**config.mk**
```make
export PLATFORM = ihp-sg13g2
export DESIGN_NAME = dac_spi_tx_flat
export DESIGN_NICKNAME = d
export VERILOG_FILES = /design/src/rtl/dac_spi_tx_pkg.sv /design/src/rtl/dac_spi_tx_if.sv /design/src/rtl/dac_spi_tx_clk_gen.sv /design/src/rtl/dac_spi_tx.sv /design/src/flat_wrapper.sv
export SDC_FILE = /design/constraint.sdc
export NUM_CORES = 1
export LEC_CHECK = 0
export BUFFER_PORTS_ARGS = -buffer_cell sg13g2_buf_2
export CAP_MARGIN = 10
export CORE_MARGIN = 20
export CORE_UTILIZATION = 30
export DETAILED_ROUTE_END_ITERATION = 8
export PLACE_DENSITY = 0.58
export REMOVE_ABC_BUFFERS = 1
export SYNTH_ARGS = -nofsm -noshare
export SYNTH_HDL_FRONTEND = slang
export SYNTH_HIERARCHICAL = 1
export SYNTH_SLANG_ARGS = --single-unit
```
**constraint.sdc**
```tcl
create_clock -name clk -period 1.3 [get_ports clk]
set_input_delay 0.195 -clock clk [delete_from_list [all_inputs] [get_ports clk]]
set_output_delay 0.195 -clock clk [all_outputs]
set_load 0.03 [all_outputs]
```
**src/rtl/dac_spi_tx_pkg.sv**
```systemverilog
// Shared definitions for the DAC SPI transmitter.
// Holds state encodings, frame width and the default DAC command.
package dac_spi_tx_pkg;

    localparam int FRAME_W = 16;
    localparam logic [3:0] CMD_DEFAULT = 4'h3;

    typedef enum logic [2:0] {
        S_IDLE,
        S_SETUP,
        S_SHIFT,
        S_HOLD,
        S_GAP
    } state_t;

    function automatic logic [FRAME_W-1:0] mk_frame(
        input logic [3:0] cmd,
        input logic [7:0] code
    );
        return {cmd, code, 4'b0000};
    endfunction

    function automatic int max3(input int a, input int b, input int c);
        int m;
        m = (a > b) ? a : b;
        return (m > c) ? m : c;
    endfunction

endpackage

```
**src/rtl/dac_spi_tx_if.sv**
```systemverilog
// Request/status and SPI pin bundle of the DAC transmitter.
interface dac_spi_tx_if;

    logic       start;
    logic [7:0] data;
    logic       busy;
    logic       done;
    logic [7:0] drop_cnt;
    logic       sclk;
    logic       mosi;
    logic       cs_n;

    modport master (
        output start, data,
        input  busy, done, drop_cnt, sclk, mosi, cs_n
    );

    modport slave (
        input  start, data,
        output busy, done, drop_cnt, sclk, mosi, cs_n
    );

endinterface

```
**src/rtl/dac_spi_tx_clk_gen.sv**
```systemverilog
// SCLK divider: CLK_DIV cycles per half-period, idle low when disabled.
// rise/fall flag the cycle at whose end sclk toggles.
module dac_spi_tx_clk_gen #(
    parameter int CLK_DIV = 4
) (
    input  logic clk,
    input  logic reset,
    input  logic en,
    output logic sclk,
    output logic rise,
    output logic fall
);

    localparam int DW = (CLK_DIV > 1) ? $clog2(CLK_DIV) : 1;
    localparam logic [DW-1:0] LAST = DW'(CLK_DIV - 1);

    logic [DW-1:0] cnt;
    logic          wrap;

    assign wrap = en && (cnt == LAST);
    assign rise = wrap && !sclk;
    assign fall = wrap && sclk;

    always_ff @(posedge clk) begin
        if (reset || !en) begin
            cnt  <= '0;
            sclk <= 1'b0;
        end else begin
            cnt <= wrap ? '0 : cnt + 1'b1;
            if (wrap) sclk <= !sclk;
        end
    end

endmodule

```
**src/rtl/dac_spi_tx.sv**
```systemverilog
// SPI master for the diode-bias DAC: 16-bit {CMD,code,0000} frames,
// mode 0, with a one-deep pending slot where the newest code wins.
module dac_spi_tx
    import dac_spi_tx_pkg::*;
#(
    parameter int         CLK_DIV  = 4,
    parameter int         CS_SETUP = 2,
    parameter int         CS_HOLD  = 2,
    parameter int         CS_GAP   = 4,
    parameter logic [3:0] CMD      = CMD_DEFAULT
) (
    input logic         clk,
    input logic         reset,
    dac_spi_tx_if.slave bus
);

    localparam int PMAX = max3(CS_SETUP, CS_HOLD, CS_GAP);
    localparam int PW   = (PMAX > 1) ? $clog2(PMAX) : 1;

    state_t             state, state_n;
    logic [PW-1:0]      pcnt, pcnt_n;
    logic [3:0]         bidx, bidx_n;
    logic [FRAME_W-1:0] shreg, shreg_n;
    logic               pend_vld, pend_vld_n;
    logic [7:0]         pend, pend_n;
    logic [7:0]         drops, drops_n;
    logic               cs_q, cs_d;
    logic               busy_q, busy_d;
    logic               done_q, done_d;
    logic               sclk, rise, fall;
    logic               ph_last, launch;

    dac_spi_tx_clk_gen #(.CLK_DIV(CLK_DIV)) u_clk_gen (
        .clk  (clk),
        .reset(reset),
        .en   (state == S_SHIFT),
        .sclk (sclk),
        .rise (rise),
        .fall (fall)
    );

    assign ph_last =
        (state == S_SETUP && pcnt == PW'(CS_SETUP - 1)) ||
        (state == S_HOLD  && pcnt == PW'(CS_HOLD - 1))  ||
        (state == S_GAP   && pcnt == PW'(CS_GAP - 1));

    // GAP exit launches either the incoming code or the pending one
    assign launch =
        (state == S_IDLE && bus.start) ||
        (state == S_GAP && ph_last && (bus.start || pend_vld));

    always_ff @(posedge clk) begin
        if (reset) begin
            state    <= S_IDLE;
            pcnt     <= '0;
            bidx     <= '0;
            shreg    <= '0;
            pend_vld <= 1'b0;
            pend     <= '0;
            drops    <= '0;
            cs_q     <= 1'b1;
            busy_q   <= 1'b0;
            done_q   <= 1'b0;
        end else begin
            state    <= state_n;
            pcnt     <= pcnt_n;
            bidx     <= bidx_n;
            shreg    <= shreg_n;
            pend_vld <= pend_vld_n;
            pend     <= pend_n;
            drops    <= drops_n;
            cs_q     <= cs_d;
            busy_q   <= busy_d;
            done_q   <= done_d;
        end
    end

    // bidx counts rises and wraps to 0 on the 16th, so fall at 0 ends bit0
    always_comb begin
        state_n = state;
        unique case (state)
            S_IDLE:  if (bus.start) state_n = S_SETUP;
            S_SETUP: if (ph_last) state_n = S_SHIFT;
            S_SHIFT: if (fall && bidx == 4'd0) state_n = S_HOLD;
            S_HOLD:  if (ph_last) state_n = S_GAP;
            S_GAP:   if (ph_last) state_n = launch ? S_SETUP : S_IDLE;
            default: state_n = S_IDLE;
        endcase
    end

    always_comb begin
        pcnt_n     = (state_n == state) ? pcnt + 1'b1 : '0;
        bidx_n     = (state == S_SHIFT) ? bidx + {3'd0, rise} : 4'd0;
        shreg_n    = shreg;
        cs_d       = cs_q;
        busy_d     = busy_q;
        done_d     = 1'b0;
        pend_vld_n = pend_vld;
        pend_n     = pend;
        drops_n    = drops;
        if (launch) begin
            shreg_n = mk_frame(CMD, bus.start ? bus.data : pend);
            cs_d    = 1'b0;
            busy_d  = 1'b1;
        end else if (fall) begin
            shreg_n = {shreg[FRAME_W-2:0], 1'b0};
        end else if (state == S_HOLD && ph_last) begin
            cs_d   = 1'b1;
            done_d = 1'b1;
        end else if (state == S_GAP && ph_last) begin
            busy_d = 1'b0;
        end
        if (launch) begin
            pend_vld_n = 1'b0;
        end else if (bus.start) begin
            pend_vld_n = 1'b1;
            pend_n     = bus.data;
        end
        if (bus.start && state != S_IDLE && pend_vld && drops != 8'hFF)
            drops_n = drops + 8'd1;
    end

    assign bus.busy     = busy_q;
    assign bus.done     = done_q;
    assign bus.drop_cnt = drops;
    assign bus.sclk     = sclk;
    assign bus.mosi     = shreg[FRAME_W-1];
    assign bus.cs_n     = cs_q;

endmodule

```
**src/flat_wrapper.sv**
```systemverilog
// flat-port wrapper written by rule: the top's interface ports become plain ports
module dac_spi_tx_flat import dac_spi_tx_pkg::*;
#(
    parameter int         CLK_DIV  = 4,
    parameter int         CS_SETUP = 2,
    parameter int         CS_HOLD  = 2,
    parameter int         CS_GAP   = 4,
    parameter logic [3:0] CMD      = CMD_DEFAULT
)
  (clk, reset, bus_start, bus_data, bus_busy, bus_done, bus_drop_cnt, bus_sclk, bus_mosi, bus_cs_n);
  dac_spi_tx_if bus_i ();
  input logic clk;
  input logic reset;
  input wire logic [$bits(bus_i.start)-1:0] bus_start;
  input wire logic [$bits(bus_i.data)-1:0] bus_data;
  output wire logic [$bits(bus_i.busy)-1:0] bus_busy;
  output wire logic [$bits(bus_i.done)-1:0] bus_done;
  output wire logic [$bits(bus_i.drop_cnt)-1:0] bus_drop_cnt;
  output wire logic [$bits(bus_i.sclk)-1:0] bus_sclk;
  output wire logic [$bits(bus_i.mosi)-1:0] bus_mosi;
  output wire logic [$bits(bus_i.cs_n)-1:0] bus_cs_n;
  assign bus_i.start = bus_start;
  assign bus_i.data = bus_data;
  assign bus_busy = bus_i.busy;
  assign bus_done = bus_i.done;
  assign bus_drop_cnt = bus_i.drop_cnt;
  assign bus_sclk = bus_i.sclk;
  assign bus_mosi = bus_i.mosi;
  assign bus_cs_n = bus_i.cs_n;
  dac_spi_tx #(.CLK_DIV(CLK_DIV), .CS_SETUP(CS_SETUP), .CS_HOLD(CS_HOLD), .CS_GAP(CS_GAP), .CMD(CMD)) u_core (.clk(clk), .reset(reset), .bus(bus_i));
endmodule
```
==> results of run 1 <==
power groups by stage:
stage	sequential, uW	clock [uW]	combinational (uW)
after detailed placement	1950	0	205
final	1920	569	207
after global placement	1950	0	203
after global routing	1930	636	233
after floorplan	1950	0	120
after CTS	1920	590	205
worst max-delay path by stage:
stage                          from         endpoint  slack (ns)  cells past startpoint
global route        u_core/state[2]  u_core/shreg[6]      -0.007                      9
floorplan           u_core/state[2]  u_core/state[0]       -0.36                      8
detailed placement  u_core/state[2]  u_core/shreg[7]       0.003                      9
CTS                 u_core/state[2]   u_core/bidx[1]        0.01                      9
global placement    u_core/state[2]  u_core/shreg[7]        0.10                      9
finish              u_core/state[2]  u_core/state[0]        0.09                      9
flip-flops by register name, summed over array words and instances (netlist names):
register	cells
u_core/pend_vld	1
u_core/bidx	4
u_core/pend	8
u_core/bus.busy	1
u_core/pcnt	2
u_core/shreg	12
u_core/u_clk_gen/sclk	1
u_core/bus.drop_cnt	8
u_core/bus.done	1
u_core/u_clk_gen/cnt	2
u_core/bus.cs_n	1
u_core/state	3
per-layer routing:
| metal | vias to the layer above | wire length, um | track usage |
|---|---|---|---|
| Metal1 | 1029 | - | - |
| Metal2 | 799 | 4090 | 0.109 |
| Metal3 | 20 | 2800 | 0.0633 |
| Metal4 | 0 | 98 | 0 |
| Metal5 | - | 0 | 0 |
through the flow:
step	TNS [ns]	power [uW]	setup slack [ns]
4_1_cts	0	2720	0.0113
2_1_floorplan	-4.52	2070	-0.363
3_5_place_dp	0	2150	0.00280
5_1_grt	-0.00733	2790	-0.00733
6_report	0	2700	0.0927
3_3_place_gp	0	2150	0.103
layout by cell type (no fill, tap or decap), types with 2 or more instances in the layout:
cell type	synthesis	final
sg13g2_buf_4	2	9
sg13g2_a21oi_1	23	23
sg13g2_nand2b_2	2	2
sg13g2_o21ai_1	25	25
sg13g2_nor2_1	12	9
sg13g2_buf_8	0	3
sg13g2_nor2b_1	3	3
sg13g2_nand2_1	10	9
sg13g2_nor2_2	0	3
sg13g2_and4_1	3	3
sg13g2_nand3_1	18	18
sg13g2_inv_1	12	16
sg13g2_nand2b_1	18	18
sg13g2_mux2_1	2	2
sg13g2_xor2_1	4	4
sg13g2_xnor2_1	5	5
sg13g2_buf_2	1	25
sg13g2_a221oi_1	9	9
sg13g2_nor3_1	13	13
sg13g2_nand2_2	1	2
sg13g2_a21o_1	7	7
sg13g2_nand4_1	3	3
sg13g2_and2_1	5	5
sg13g2_dfrbpq_1	44	43
sg13g2_buf_1	10	23
sg13g2_tiehi	2	44
sg13g2_or2_1	2	2
sg13g2_inv_2	2	2
cell families after synthesis:
logic type                Yosys count
AOI/OAI and AO/OA                  65
xor gates and xnor gates            9
buffers and inverters              27
DFF                                44
muxes                               2
other                               2
and+or+nand+nor                    93
critical path, cell delays in order, from the launching register on:
cell and delay (ns):
sg13g2_dfrbpq_2 0.20, sg13g2_nor2_2 0.08, sg13g2_nand2_2 0.07, sg13g2_inv_1 0.05, sg13g2_nand3_1 0.14, sg13g2_nor2_2 0.13, sg13g2_buf_1 0.09, sg13g2_nand4_1 0.12
sg13g2_and2_1 0.10, sg13g2_a21oi_1 0.08
cell type report:
type,instances,area [um2],area share
repair buffers,51,464,0.0952
clock inverters,4,21.8,0.00446
tie cells,44,319,0.0654
flip-flops and latches,44,2160,0.442
multi-input cells,169,1710,0.350
inverters,14,79.8,0.0164
clock buffers,9,131,0.0268
repair_timing:
action / in CTS / in global routing
setup endpoints to repair: 5 / 17
gates resized for setup: 1 / 6
pin swaps: 0 / 4
setup buffers: 0 / 4
cloned: 0 / 0
==> impl_table.tex, run 1 <==
\begin{tabular}{lr}
\hline
Metric & Value \\
\hline
\multicolumn{2}{l}{\textbf{STA}} \\
\quad Post-route fraction of the period consumed by the critical path & 0.929 \\
\quad Fmax & 0.828 GHz \\
\quad Number of hold violations in the final report & 0 \\
\quad Measured slew at the worst slew-check pin & 0.238 ns \\
\quad Final-report max-slew violation count & 0 \\
\quad Slew margin rel. & 0.905 \\
\quad Total setup violations reported at the end of the flow & 0 \\
\quad Hold Slack & 0.143 ns \\
\quad Number of max-fanout violations in the final report & 0 \\
\quad Final critical-path required period & 1.21 ns \\
\quad Maximum clock skew at final layout & 0.00609 ns \\
\multicolumn{2}{l}{\textbf{Synth}} \\
\quad Most instantiated library cell after synthesis & sg13g2\_dfrbpq\_1 \\
\quad Area of the mapped netlist & 4050 um2 \\
\quad Yosys synthesis warning count & 5 \\
\quad Sequential fraction of the synthesis area & 0.532 \\
\quad Main synth FF type & sg13g2\_dfrbpq\_1 \\
\quad Combinational family with the most area after synthesis & simple AND/OR/NAND/NOR gates \\
\quad Synthesized area per cell & 16.7 um2 \\
\quad Multiplexer share of the synthesized area & 0.00895 \\
\quad Compound-gate portion of the synthesized area & 0.165 \\
\quad \#FFs+latches synth & 44 \\
\quad Top cells by area in the synthesized netlist & sg13g2\_dfrbpq\_1 (53\%), sg13g2\_o21ai\_1 (5.6\%), sg13g2\_a21oi\_1 (5.1\%) \\
\quad Mapped Cells & 242 \\
\quad Library cell with the largest summed area after synthesis & sg13g2\_dfrbpq\_1 \\
\quad Simple-Gate Fraction of Synth Area & 0.211 \\
\quad Xor/xnor share of the synthesized area & 0.0322 \\
\quad Count of cell types in the netlist & 30 \\
\quad Top cell type's share of synthesized area & 0.532 \\
\quad Post-synth top cells & sg13g2\_dfrbpq\_1 (44), sg13g2\_o21ai\_1 (25), sg13g2\_a21oi\_1 (23), sg13g2\_nand2b\_1 (18), sg13g2\_nand3\_1 (18) \\
\multicolumn{2}{l}{\textbf{Power and ir drop}} \\
\quad Power dissipated by switching net loads & 453 uW \\
\quad Cell internal pwr & 2250 uW \\
\quad Clock share of power & 0.211 \\
\quad Leakage Power & 0.527 uW \\
\quad Combinational fraction of design power & 0.077 \\
\quad Worst voltage drop across the vdd grid & 5740 uV \\
\quad Sw frac & 0.168 \\
\quad Power Density & 553 nW/um2 \\
\quad Sequential share of power & 0.712 \\
\multicolumn{2}{l}{\textbf{Routing}} \\
\quad Total vias in the final route & 1848 \\
\quad Iter 0 DRT Violations & 115 \\
\quad Detailed-route DRC error count & 0 \\
\quad Average wire per standard cell & 20.9 um \\
\quad Detailed Routing Iterations Pass 1 & 4 \\
\quad Number of routed nets with antenna violations & 0 \\
\quad Vias per Instance & 5.52 \\
\quad Total routed wirelength & 6.99 mm \\
\multicolumn{2}{l}{\textbf{Setup path}} \\
\quad Reg2reg start & u\_core/state[2] \\
\quad R2R Setup Slk & 0.09 ns \\
\quad CP Data Required Time & 1.40 ns \\
\quad Number of cell instances on the worst register-to-register path & 9 \\
\quad Start-to-end type of the worst setup path & flip-flop to flip-flop \\
\quad Terminus of the critical flop-to-flop path & u\_core/state[0] \\
\quad Sort of element at the start of the critical path & flip-flop \\
\quad Setup crit end kind & flip-flop \\
\quad Data arrival time of the critical path & 1.31 ns \\
\quad Maximum net fanout on the critical path & 5 \\
\multicolumn{2}{l}{\textbf{Clock network}} \\
\quad CTS tree & done \\
\quad Number of hold-repair buffers added at the cts stage & 0 \\
\quad Clk buf depth & 2 \\
\quad Clock latency of the later-clocked register in the worst-skew pair & 0.23 ns \\
\quad Clock Tree Root & sg13g2\_buf\_4 \\
\quad H-tree lvl count & 3 \\
\quad Clock input transition at the sequential cells of the worst setup and hold paths & 0.04 ns \\
\quad CTS buffer count & 9 \\
\quad Sink Count & 44 \\
\multicolumn{2}{l}{\textbf{Finish}} \\
\quad Number of standard cells in the final layout excluding fillers & 335 \\
\quad Fillers & 867 \\
\quad Final core utilization & 0.372 \\
\quad Nets@finish & 344 \\
\quad Share of post-route cells with drive strength above 1 & 0.146 \\
\quad Final design instance area without fill & 4880 um2 \\
\quad Number of diodes & 0 \\
\quad Area growth, synth to finish & 20.4\% \\
\multicolumn{2}{l}{\textbf{Floorplan}} \\
\quad X dimension of the die & 156 um \\
\quad Die height & 156 um \\
\quad Number of well taps & 0 \\
\quad Die area & 24400 um2 \\
\quad Number of I/O pins & 24 \\
\quad Area of the placeable core & 13100 um2 \\
\quad Standard-cell row count & 30 \\
\quad Starting utilization of the core area & 0.309 \\
\multicolumn{2}{l}{\textbf{Global routing}} \\
\quad Vias in the first global route & 1879 \\
\quad Largest net degree at the start of global routing & 9 \\
\quad Initial antenna violation count & 0 \\
\quad Total global routing overflow & 0 \\
\quad First-pass GRT wire length & 11.3 mm \\
\quad Combined global-route utilization of all metal layers & 0.0417 \\
\multicolumn{2}{l}{\textbf{Placed design}} \\
\quad Placed Instance Area & 4670 um2 \\
\quad Dpl cells & 318 \\
\quad PortBufs & 23 \\
\quad Final Wtd Congestion & 0.491 \\
\quad Post-detailed-placement half-perimeter wirelength & 5.33 mm \\
\multicolumn{2}{l}{\textbf{Worst hold path}} \\
\quad End point of the worst hold path & u\_core/pend[4] \\
\quad Startpoint of the tightest hold check path & bus\_data[4] \\
\quad Hold-critical path depth & 3 \\
\quad Path category of the worst min-delay check & input pin to flip-flop \\
\multicolumn{2}{l}{\textbf{Status}} \\
\quad Status & finished, final reports clean \\
\multicolumn{2}{l}{\textbf{Flow run}} \\
\quad Number of max-capacitance violations reported & 0 \\
\hline
\end{tabular}
Power figures use the tool's default switching activity.
==> run 2, diff against run 1 <==
--- a/config.mk
+++ b/config.mk
@@ -12,6 +12,7 @@
 export DETAILED_ROUTE_END_ITERATION = 8
 export PLACE_DENSITY = 0.58
 export REMOVE_ABC_BUFFERS = 1
+export SETUP_SLACK_MARGIN = 0.5
 export SYNTH_ARGS = -nofsm -noshare
 export SYNTH_HDL_FRONTEND = slang
 export SYNTH_HIERARCHICAL = 1
==> run 2 against run 1 <==
Net effect:
- clock-buffer cell count unchanged
- sequential share of layout area decreased by 4.6 points
- via count increased by 8.5%
- maximum frequency increased by 1.3%
- flip-flop and latch count unchanged
- clock skew about the same
- critical path depth increased by 1
- final cell count increased by 8.1%
- global-route usage increased by 0.19 points
- register-to-register slack improved by 0.02 ns
- largest cell class unchanged
==> impl_table.tex, run 2 (synthesis results as in run 1) <==
\begin{tabular}{lr}
\hline
Metric & Value \\
\hline
\multicolumn{2}{l}{\textbf{Clock network}} \\
\quad Clock latency of the later-clocked register in the worst-skew pair & 0.23 ns \\
\quad CTS buffer count & 9 \\
\quad Clk buf depth & 2 \\
\quad H-tree lvl count & 3 \\
\quad CTS tree & done \\
\quad Clock input transition at the sequential cells of the worst setup and hold paths & 0.05 ns \\
\quad Clock Tree Root & sg13g2\_buf\_4 \\
\quad Sink Count & 44 \\
\multicolumn{2}{l}{\textbf{STA}} \\
\quad Slew margin rel. & 0.904 \\
\quad Post-route fraction of the period consumed by the critical path & 0.917 \\
\quad Measured slew at the worst slew-check pin & 0.242 ns \\
\quad Unrepaired setup endpoints after global routing & yes \\
\quad Number of max-fanout violations in the final report & 0 \\
\quad Maximum clock skew at final layout & 0.00607 ns \\
\quad Total negative slack & 0 ns \\
\quad Total setup violations reported at the end of the flow & 0 \\
\quad Number of hold violations in the final report & 0 \\
\quad Final critical-path required period & 1.19 ns \\
\quad Fmax & 0.839 GHz \\
\quad Final-report max-slew violation count & 0 \\
\multicolumn{2}{l}{\textbf{Worst hold path}} \\
\quad Startpoint of the tightest hold check path & bus\_data[4] \\
\quad End point of the worst hold path & u\_core/pend[4] \\
\quad Path category of the worst min-delay check & input pin to flip-flop \\
\quad Hold-critical path depth & 3 \\
\multicolumn{2}{l}{\textbf{Global routing}} \\
\quad Vias in the first global route & 1961 \\
\quad Combined global-route utilization of all metal layers & 0.0437 \\
\quad Initial antenna violation count & 0 \\
\quad Largest net degree at the start of global routing & 9 \\
\quad Total global routing overflow & 0 \\
\quad First-pass GRT wire length & 11.8 mm \\
\multicolumn{2}{l}{\textbf{Finish}} \\
\quad Area growth, synth to finish & 35.3\% \\
\quad Nets@finish & 371 \\
\quad Share of post-route cells with drive strength above 1 & 0.260 \\
\quad Number of diodes & 0 \\
\quad Final design instance area without fill & 5480 um2 \\
\quad Most frequent standard cell in the layout excluding fill and tap cells & sg13g2\_tiehi \\
\quad Fillers & 827 \\
\quad Register with the most flip-flops & u\_core/shreg \\
\quad Most used cells in the layout excluding fill and tap cells & sg13g2\_tiehi (44), sg13g2\_dfrbpq\_1 (34), sg13g2\_buf\_1 (32) \\
\quad Largest register FFs & 12 \\
\multicolumn{2}{l}{\textbf{Setup path}} \\
\quad Maximum net fanout on the critical path & 3 \\
\quad Sort of element at the start of the critical path & flip-flop \\
\quad Number of cell instances on the worst register-to-register path & 10 \\
\quad Worst-path cell chain & nor2\_2 > nand2\_2 > inv\_2 > nand3\_1 > buf\_1 > nor2\_2 > buf\_1 > nand3\_1 > xor2\_1 > nor3\_2 \\
\quad R2R Setup Slk & 0.11 ns \\
\quad Terminus of the critical flop-to-flop path & u\_core/bidx[2] \\
\quad Master of the slowest instance on the critical path & sg13g2\_dfrbpq\_2 \\
\quad CP Data Required Time & 1.41 ns \\
\quad Data arrival time of the critical path & 1.30 ns \\
\quad Setup crit end kind & flip-flop \\
\quad Start-to-end type of the worst setup path & flip-flop to flip-flop \\
\quad Reg2reg start & u\_core/state[2] \\
\quad Maximum cell stage delay along the critical path & 0.19 ns \\
\multicolumn{2}{l}{\textbf{Routing}} \\
\quad Sum of Metal4 wire segment lengths after detailed routing & 346 um \\
\quad Average wire per standard cell & 21.3 um \\
\quad Detailed Routing Iterations Pass 1 & 4 \\
\quad Sum of Metal3 wire segment lengths after detailed routing & 2.88 mm \\
\quad Total vias in the final route & 2005 \\
\quad Total routed wirelength & 7.70 mm \\
\quad Vias per Instance & 5.54 \\
\quad Detailed-route DRC error count & 0 \\
\quad Metal2 Wirelength & 4.48 mm \\
\quad Iter 0 DRT Violations & 128 \\
\quad Number of routed nets with antenna violations & 0 \\
\multicolumn{2}{l}{\textbf{Status}} \\
\quad Status & finished, final reports clean \\
\multicolumn{2}{l}{\textbf{Floorplan}} \\
\quad Area of the placeable core & 13100 um2 \\
\quad Die area & 24400 um2 \\
\quad Number of I/O pins & 24 \\
\quad Number of well taps & 0 \\
\quad Starting utilization of the core area & 0.309 \\
\quad X dimension of the die & 156 um \\
\quad Standard-cell row count & 30 \\
\quad Die height & 156 um \\
\multicolumn{2}{l}{\textbf{Flow run}} \\
\quad Number of max-capacitance violations reported & 0 \\
\multicolumn{2}{l}{\textbf{Power and ir drop}} \\
\quad Worst voltage drop across the vdd grid & 6080 uV \\
\quad Power Density & 501 nW/um2 \\
\quad Leakage Power & 0.502 uW \\
\multicolumn{2}{l}{\textbf{Placed design}} \\
\quad Placed Instance Area & 4670 um2 \\
\quad Final Wtd Congestion & 0.491 \\
\quad PortBufs & 23 \\
\quad Post-detailed-placement half-perimeter wirelength & 5.33 mm \\
\hline
\end{tabular}
## run 2: critical path, delay by kind of cell (launching register included)
kind                   cells  cell delay (ns)
flip-flops                 1             0.19
AND/OR/NAND/NOR            6             0.53
XOR/XNOR                   1             0.12
buffers and inverters      3             0.23
## run 2: layout make-up
class,instances,area (um2),area share
Sequential cell,44,2170,0.396
Multi-Input combinational cell,169,1790,0.326
Timing Repair Buffer,78,956,0.174
Tie cell,44,319,0.0582
Clock buffer,9,131,0.0238
Inverter,14,92.5,0.0169
Clock inverter,4,21.8,0.00397
## run 2: worst max path at each step
stage	endpoint	slack, ns	startpoint	cells past startpoint
after detailed placement	u_core/shreg[7]	0.003	u_core/state[2]	9
after global routing	u_core/shreg[6]	0.04	u_core/state[2]	9
after floorplan	u_core/state[0]	-0.36	u_core/state[2]	8
after CTS	u_core/shreg[7]	0.15	u_core/state[0]	9
final	u_core/bidx[2]	0.11	u_core/state[2]	10
after global placement	u_core/shreg[7]	0.10	u_core/state[2]	9
## run 2: metal layers
layer | track usage | vias up
Metal5 | 0 | -
Metal4 | 0.00190 | 2
Metal3 | 0.0620 | 63
Metal2 | 0.118 | 862
Metal1 | - | 1078
## run 2: through the flow
step | hold slack [ns] | std cells | setup WS (ns) | util | power (uW)
2_1_floorplan | 0.248 | 271 | -0.363 | - | 2070
3_3_place_gp | 0.297 | 318 | 0.103 | 0.356 | 2150
3_5_place_dp | 0.300 | 318 | 0.00280 | 0.356 | 2150
4_1_cts | 0.131 | 349 | 0.151 | 0.396 | 2750
5_1_grt | 0.129 | 362 | 0.0415 | 0.418 | 2840
6_report | 0.142 | 362 | 0.108 | 0.418 | 2750
## run 2: repair_timing
action / CTS / global route
setup endpoints to repair: 47 / 50
hold buffers: 0 / 0
pin swaps: 28 / 33
gates resized for setup: 45 / 35
setup buffers: 18 / 13
## run 2: where the power goes
part | total [uW] | internal [uW] | switching [uW]
Clock | 571 | 264 | 306
Combinational | 249 | 113 | 137
Sequential | 1930 | 1900 | 25.3
Total | 2750 | 2280 | 469
==> run 3, diff against run 2 <==
--- a/config.mk
+++ b/config.mk
@@ -5,10 +5,12 @@
 export SDC_FILE = /design/constraint.sdc
 export NUM_CORES = 1
 export LEC_CHECK = 0
+export ABC_AREA = 1
 export BUFFER_PORTS_ARGS = -buffer_cell sg13g2_buf_2
 export CAP_MARGIN = 10
 export CORE_MARGIN = 20
 export CORE_UTILIZATION = 30
+export CTS_BUF_LIST = sg13g2_buf_8 sg13g2_buf_16
 export DETAILED_ROUTE_END_ITERATION = 8
 export PLACE_DENSITY = 0.58
 export REMOVE_ABC_BUFFERS = 1
==> run 3 against run 2 <==
Net effect:
- routed wire length is 4.3% lower
- maximum frequency is 6.6% higher
- via count is 1.0% lower
- hold slack better by 0.075 ns
- critical path depth stayed put
- sequential power hardly changed
- critical endpoint is now u_core/pend[0]
==> impl_table.tex, run 3 <==
\begin{tabular}{lr}
\hline
Metric & Value \\
\hline
\multicolumn{2}{l}{\textbf{Finish}} \\
\quad Nets@finish & 407 \\
\quad Share of post-route cells with drive strength above 1 & 0.304 \\
\quad Most used cells in the layout excluding fill and tap cells & sg13g2\_tiehi (44), sg13g2\_buf\_1 (37), sg13g2\_dfrbpq\_1 (37) \\
\quad Register with the most flip-flops & u\_core/shreg \\
\quad Area growth, synth to finish & 39.1\% \\
\quad Most frequent standard cell in the layout excluding fill and tap cells & sg13g2\_tiehi \\
\quad Largest register FFs & 12 \\
\quad Final core utilization & 0.431 \\
\quad Number of diodes & 0 \\
\multicolumn{2}{l}{\textbf{STA}} \\
\quad Total setup violations reported at the end of the flow & 0 \\
\quad Maximum clock skew at final layout & 0.00428 ns \\
\quad Post-route fraction of the period consumed by the critical path & 0.860 \\
\quad Final critical-path required period & 1.12 ns \\
\quad Unrepaired setup endpoints after global routing & yes \\
\quad Fmax & 0.895 GHz \\
\quad Number of max-fanout violations in the final report & 0 \\
\quad Final-report max-slew violation count & 0 \\
\quad Number of hold violations in the final report & 0 \\
\quad Slew margin rel. & 0.917 \\
\quad Measured slew at the worst slew-check pin & 0.207 ns \\
\multicolumn{2}{l}{\textbf{Global routing}} \\
\quad Largest net degree at the start of global routing & 9 \\
\quad Total global routing overflow & 0 \\
\quad Vias in the first global route & 1975 \\
\quad Initial antenna violation count & 0 \\
\quad First-pass GRT wire length & 11.4 mm \\
\quad Combined global-route utilization of all metal layers & 0.0416 \\
\multicolumn{2}{l}{\textbf{Routing}} \\
\quad Average wire per standard cell & 18.5 um \\
\quad Total routed wirelength & 7.37 mm \\
\quad Metal2 Wirelength & 4.15 mm \\
\quad Detailed-route DRC error count & 0 \\
\quad Sum of Metal4 wire segment lengths after detailed routing & 166 um \\
\quad Number of routed nets with antenna violations & 0 \\
\quad Sum of Metal3 wire segment lengths after detailed routing & 3.06 mm \\
\quad Vias per Instance & 4.98 \\
\quad Detailed Routing Iterations Pass 1 & 4 \\
\quad Total vias in the final route & 1984 \\
\quad Iter 0 DRT Violations & 81 \\
\multicolumn{2}{l}{\textbf{Power and ir drop}} \\
\quad Power Density & 551 nW/um2 \\
\quad Cell internal pwr & 2590 uW \\
\quad Tot Pwr & 3140 uW \\
\quad Sequential share of power & 0.622 \\
\quad Combinational fraction of design power & 0.099 \\
\quad Worst voltage drop across the vdd grid & 5600 uV \\
\quad Leakage Power & 0.497 uW \\
\quad Power dissipated by switching net loads & 544 uW \\
\quad Clock share of power & 0.279 \\
\quad Sw frac & 0.173 \\
\multicolumn{2}{l}{\textbf{Clock network}} \\
\quad Clock latency of the later-clocked register in the worst-skew pair & 0.17 ns \\
\quad Clock Tree Root & sg13g2\_buf\_8 \\
\quad CTS buffer count & 9 \\
\quad Clock input transition at the sequential cells of the worst setup and hold paths & 0.03 ns \\
\quad CTS tree & done \\
\quad H-tree lvl count & 3 \\
\quad Sink Count & 44 \\
\quad Clk buf depth & 2 \\
\multicolumn{2}{l}{\textbf{Synth}} \\
\quad Sequential fraction of the synthesis area & 0.526 \\
\quad \#FFs+latches synth & 44 \\
\quad Library cell with the largest summed area after synthesis & sg13g2\_dfrbpq\_1 \\
\quad Yosys synthesis warning count & 5 \\
\quad Synthesized area per cell & 15.1 um2 \\
\quad Top cell type's share of synthesized area & 0.526 \\
\quad Mapped Cells & 272 \\
\quad Post-synth top cells & sg13g2\_dfrbpq\_1 (44), sg13g2\_a21oi\_1 (36), sg13g2\_nand2\_1 (35), sg13g2\_nor2\_1 (32), sg13g2\_inv\_1 (25) \\
\quad Area of the mapped netlist & 4100 um2 \\
\quad Count of cell types in the netlist & 21 \\
\quad Main synth FF type & sg13g2\_dfrbpq\_1 \\
\quad Top cells by area in the synthesized netlist & sg13g2\_dfrbpq\_1 (53\%), sg13g2\_a21oi\_1 (8.0\%), sg13g2\_nand2\_1 (6.2\%) \\
\quad Most instantiated library cell after synthesis & sg13g2\_dfrbpq\_1 \\
\multicolumn{2}{l}{\textbf{Placed design}} \\
\quad Post-detailed-placement half-perimeter wirelength & 4.97 mm \\
\quad Final Wtd Congestion & 0.485 \\
\quad PortBufs & 23 \\
\multicolumn{2}{l}{\textbf{Floorplan}} \\
\quad Die height & 157 um \\
\quad Starting utilization of the core area & 0.310 \\
\quad Die area & 24600 um2 \\
\quad Number of I/O pins & 24 \\
\quad Standard-cell row count & 30 \\
\quad X dimension of the die & 157 um \\
\quad Area of the placeable core & 13200 um2 \\
\quad Number of well taps & 0 \\
\multicolumn{2}{l}{\textbf{Setup path}} \\
\quad Maximum net fanout on the critical path & 6 \\
\quad CP Data Required Time & 1.35 ns \\
\quad Sort of element at the start of the critical path & flip-flop \\
\quad Reg2reg start & u\_core/state[2] \\
\quad Setup crit end kind & flip-flop \\
\quad Start-to-end type of the worst setup path & flip-flop to flip-flop \\
\quad Worst setup path startpoint & u\_core/state[2] \\
\quad Data arrival time of the critical path & 1.17 ns \\
\multicolumn{2}{l}{\textbf{Worst hold path}} \\
\quad Path category of the worst min-delay check & input pin to flip-flop \\
\quad Startpoint of the tightest hold check path & reset \\
\multicolumn{2}{l}{\textbf{Flow run}} \\
\quad Number of max-capacitance violations reported & 0 \\
\multicolumn{2}{l}{\textbf{Status}} \\
\quad Status & finished, final reports clean \\
\hline
\end{tabular}
## run 3: changes by cell type after synthesis, moves of 6 or more
cell | previous run | this run
sg13g2_buf_1 | 10 | 4
sg13g2_nor2b_1 | 3 | 10
sg13g2_o21ai_1 | 25 | 16
sg13g2_a21o_1 | 7 | 0
sg13g2_a221oi_1 | 9 | 0
sg13g2_inv_1 | 12 | 25
sg13g2_nand2_1 | 10 | 35
sg13g2_a21oi_1 | 23 | 36
sg13g2_nor2_1 | 12 | 32
## run 3: critical path, cell delays in order (launching register included)
cell and delay, ns:
sg13g2_dfrbpq_2 0.20, sg13g2_buf_8 0.08, sg13g2_nor3_2 0.12, sg13g2_nand2_2 0.07
sg13g2_nand2_2 0.05, sg13g2_nand2_2 0.11, sg13g2_buf_8 0.12, sg13g2_buf_4 0.08
sg13g2_buf_8 0.07, sg13g2_nor2_2 0.06, sg13g2_nor3_2 0.03
## run 3: routing by layer
layer / global-route usage / up-vias / share of wire
Metal1: - / 1127 / -
Metal2: 0.102 / 822 / 0.56
Metal3: 0.0677 / 35 / 0.41
Metal4: 0 / 0 / 0.023
Metal5: 0 / - / 0
## run 3: cell families (layout without fill, tap and decap cells)
logic type / count (synthesis) / after routing / synth area share
simple gates: 129 / 129 / 0.266
compound gates: 52 / 52 / 0.115
flops: 44 / 44 / 0.526
buf+inv: 39 / 123 / 0.0656
xor+xnor: 4 / 4 / 0.0142
other cells: 2 / 44 / 0.00354
mux: 2 / 2 / 0.00886
## run 3: area by class of cell
type | count | area [um2]
Fill cell | 852 | 7530
Sequential cell | 44 | 2170
Multi-Input combinational cell | 187 | 1850
Timing Repair Buffer | 83 | 951
Tie cell | 44 | 319
Clock buffer | 9 | 212
Inverter | 27 | 172
Clock inverter | 4 | 21.8
## run 3: final timing paths
path                        endpoint  depth (start not counted)  slack, ns
min reg2reg  u_core/u_clk_gen/cnt[0]                          1       0.29
min           u_core/bus.drop_cnt[4]                          2       0.22
max reg2reg           u_core/pend[0]                         10       0.18
max                   u_core/pend[0]                         10       0.18
## run 3: power groups by stage
stage                     clock network (uW)  logic [uW]  registers [uW]
after floorplan                            0         136            1970
after global placement                     0         218            1960
after detailed placement                   0         224            1960
after CTS                                894         262            1950
after global routing                     948         343            1960
final                                    876         310            1950
## run 3: per-stage QoR
stage | hold slack, ns | setup TNS (ns) | cells | cell area [um2] | setup WS, ns
2_1_floorplan | 0.248 | -0.264 | 302 | 4280 | -0.0797
3_3_place_gp | 0.265 | 0 | 346 | 4680 | 0.106
3_5_place_dp | 0.274 | 0 | 346 | 4680 | 0.0752
4_1_cts | 0.199 | 0 | 389 | 5330 | 0.207
5_1_grt | 0.217 | 0 | 398 | 5700 | 0.125
6_report | 0.217 | 0 | 398 | 5700 | 0.182
## run 3: timing repair
action                     in CTS  in global routing
resized for setup              42                 50
hold buffers                    0                  0
setup buffers                  30                  9
pin swaps                      22                 22
setup endpoints to repair      42                 46
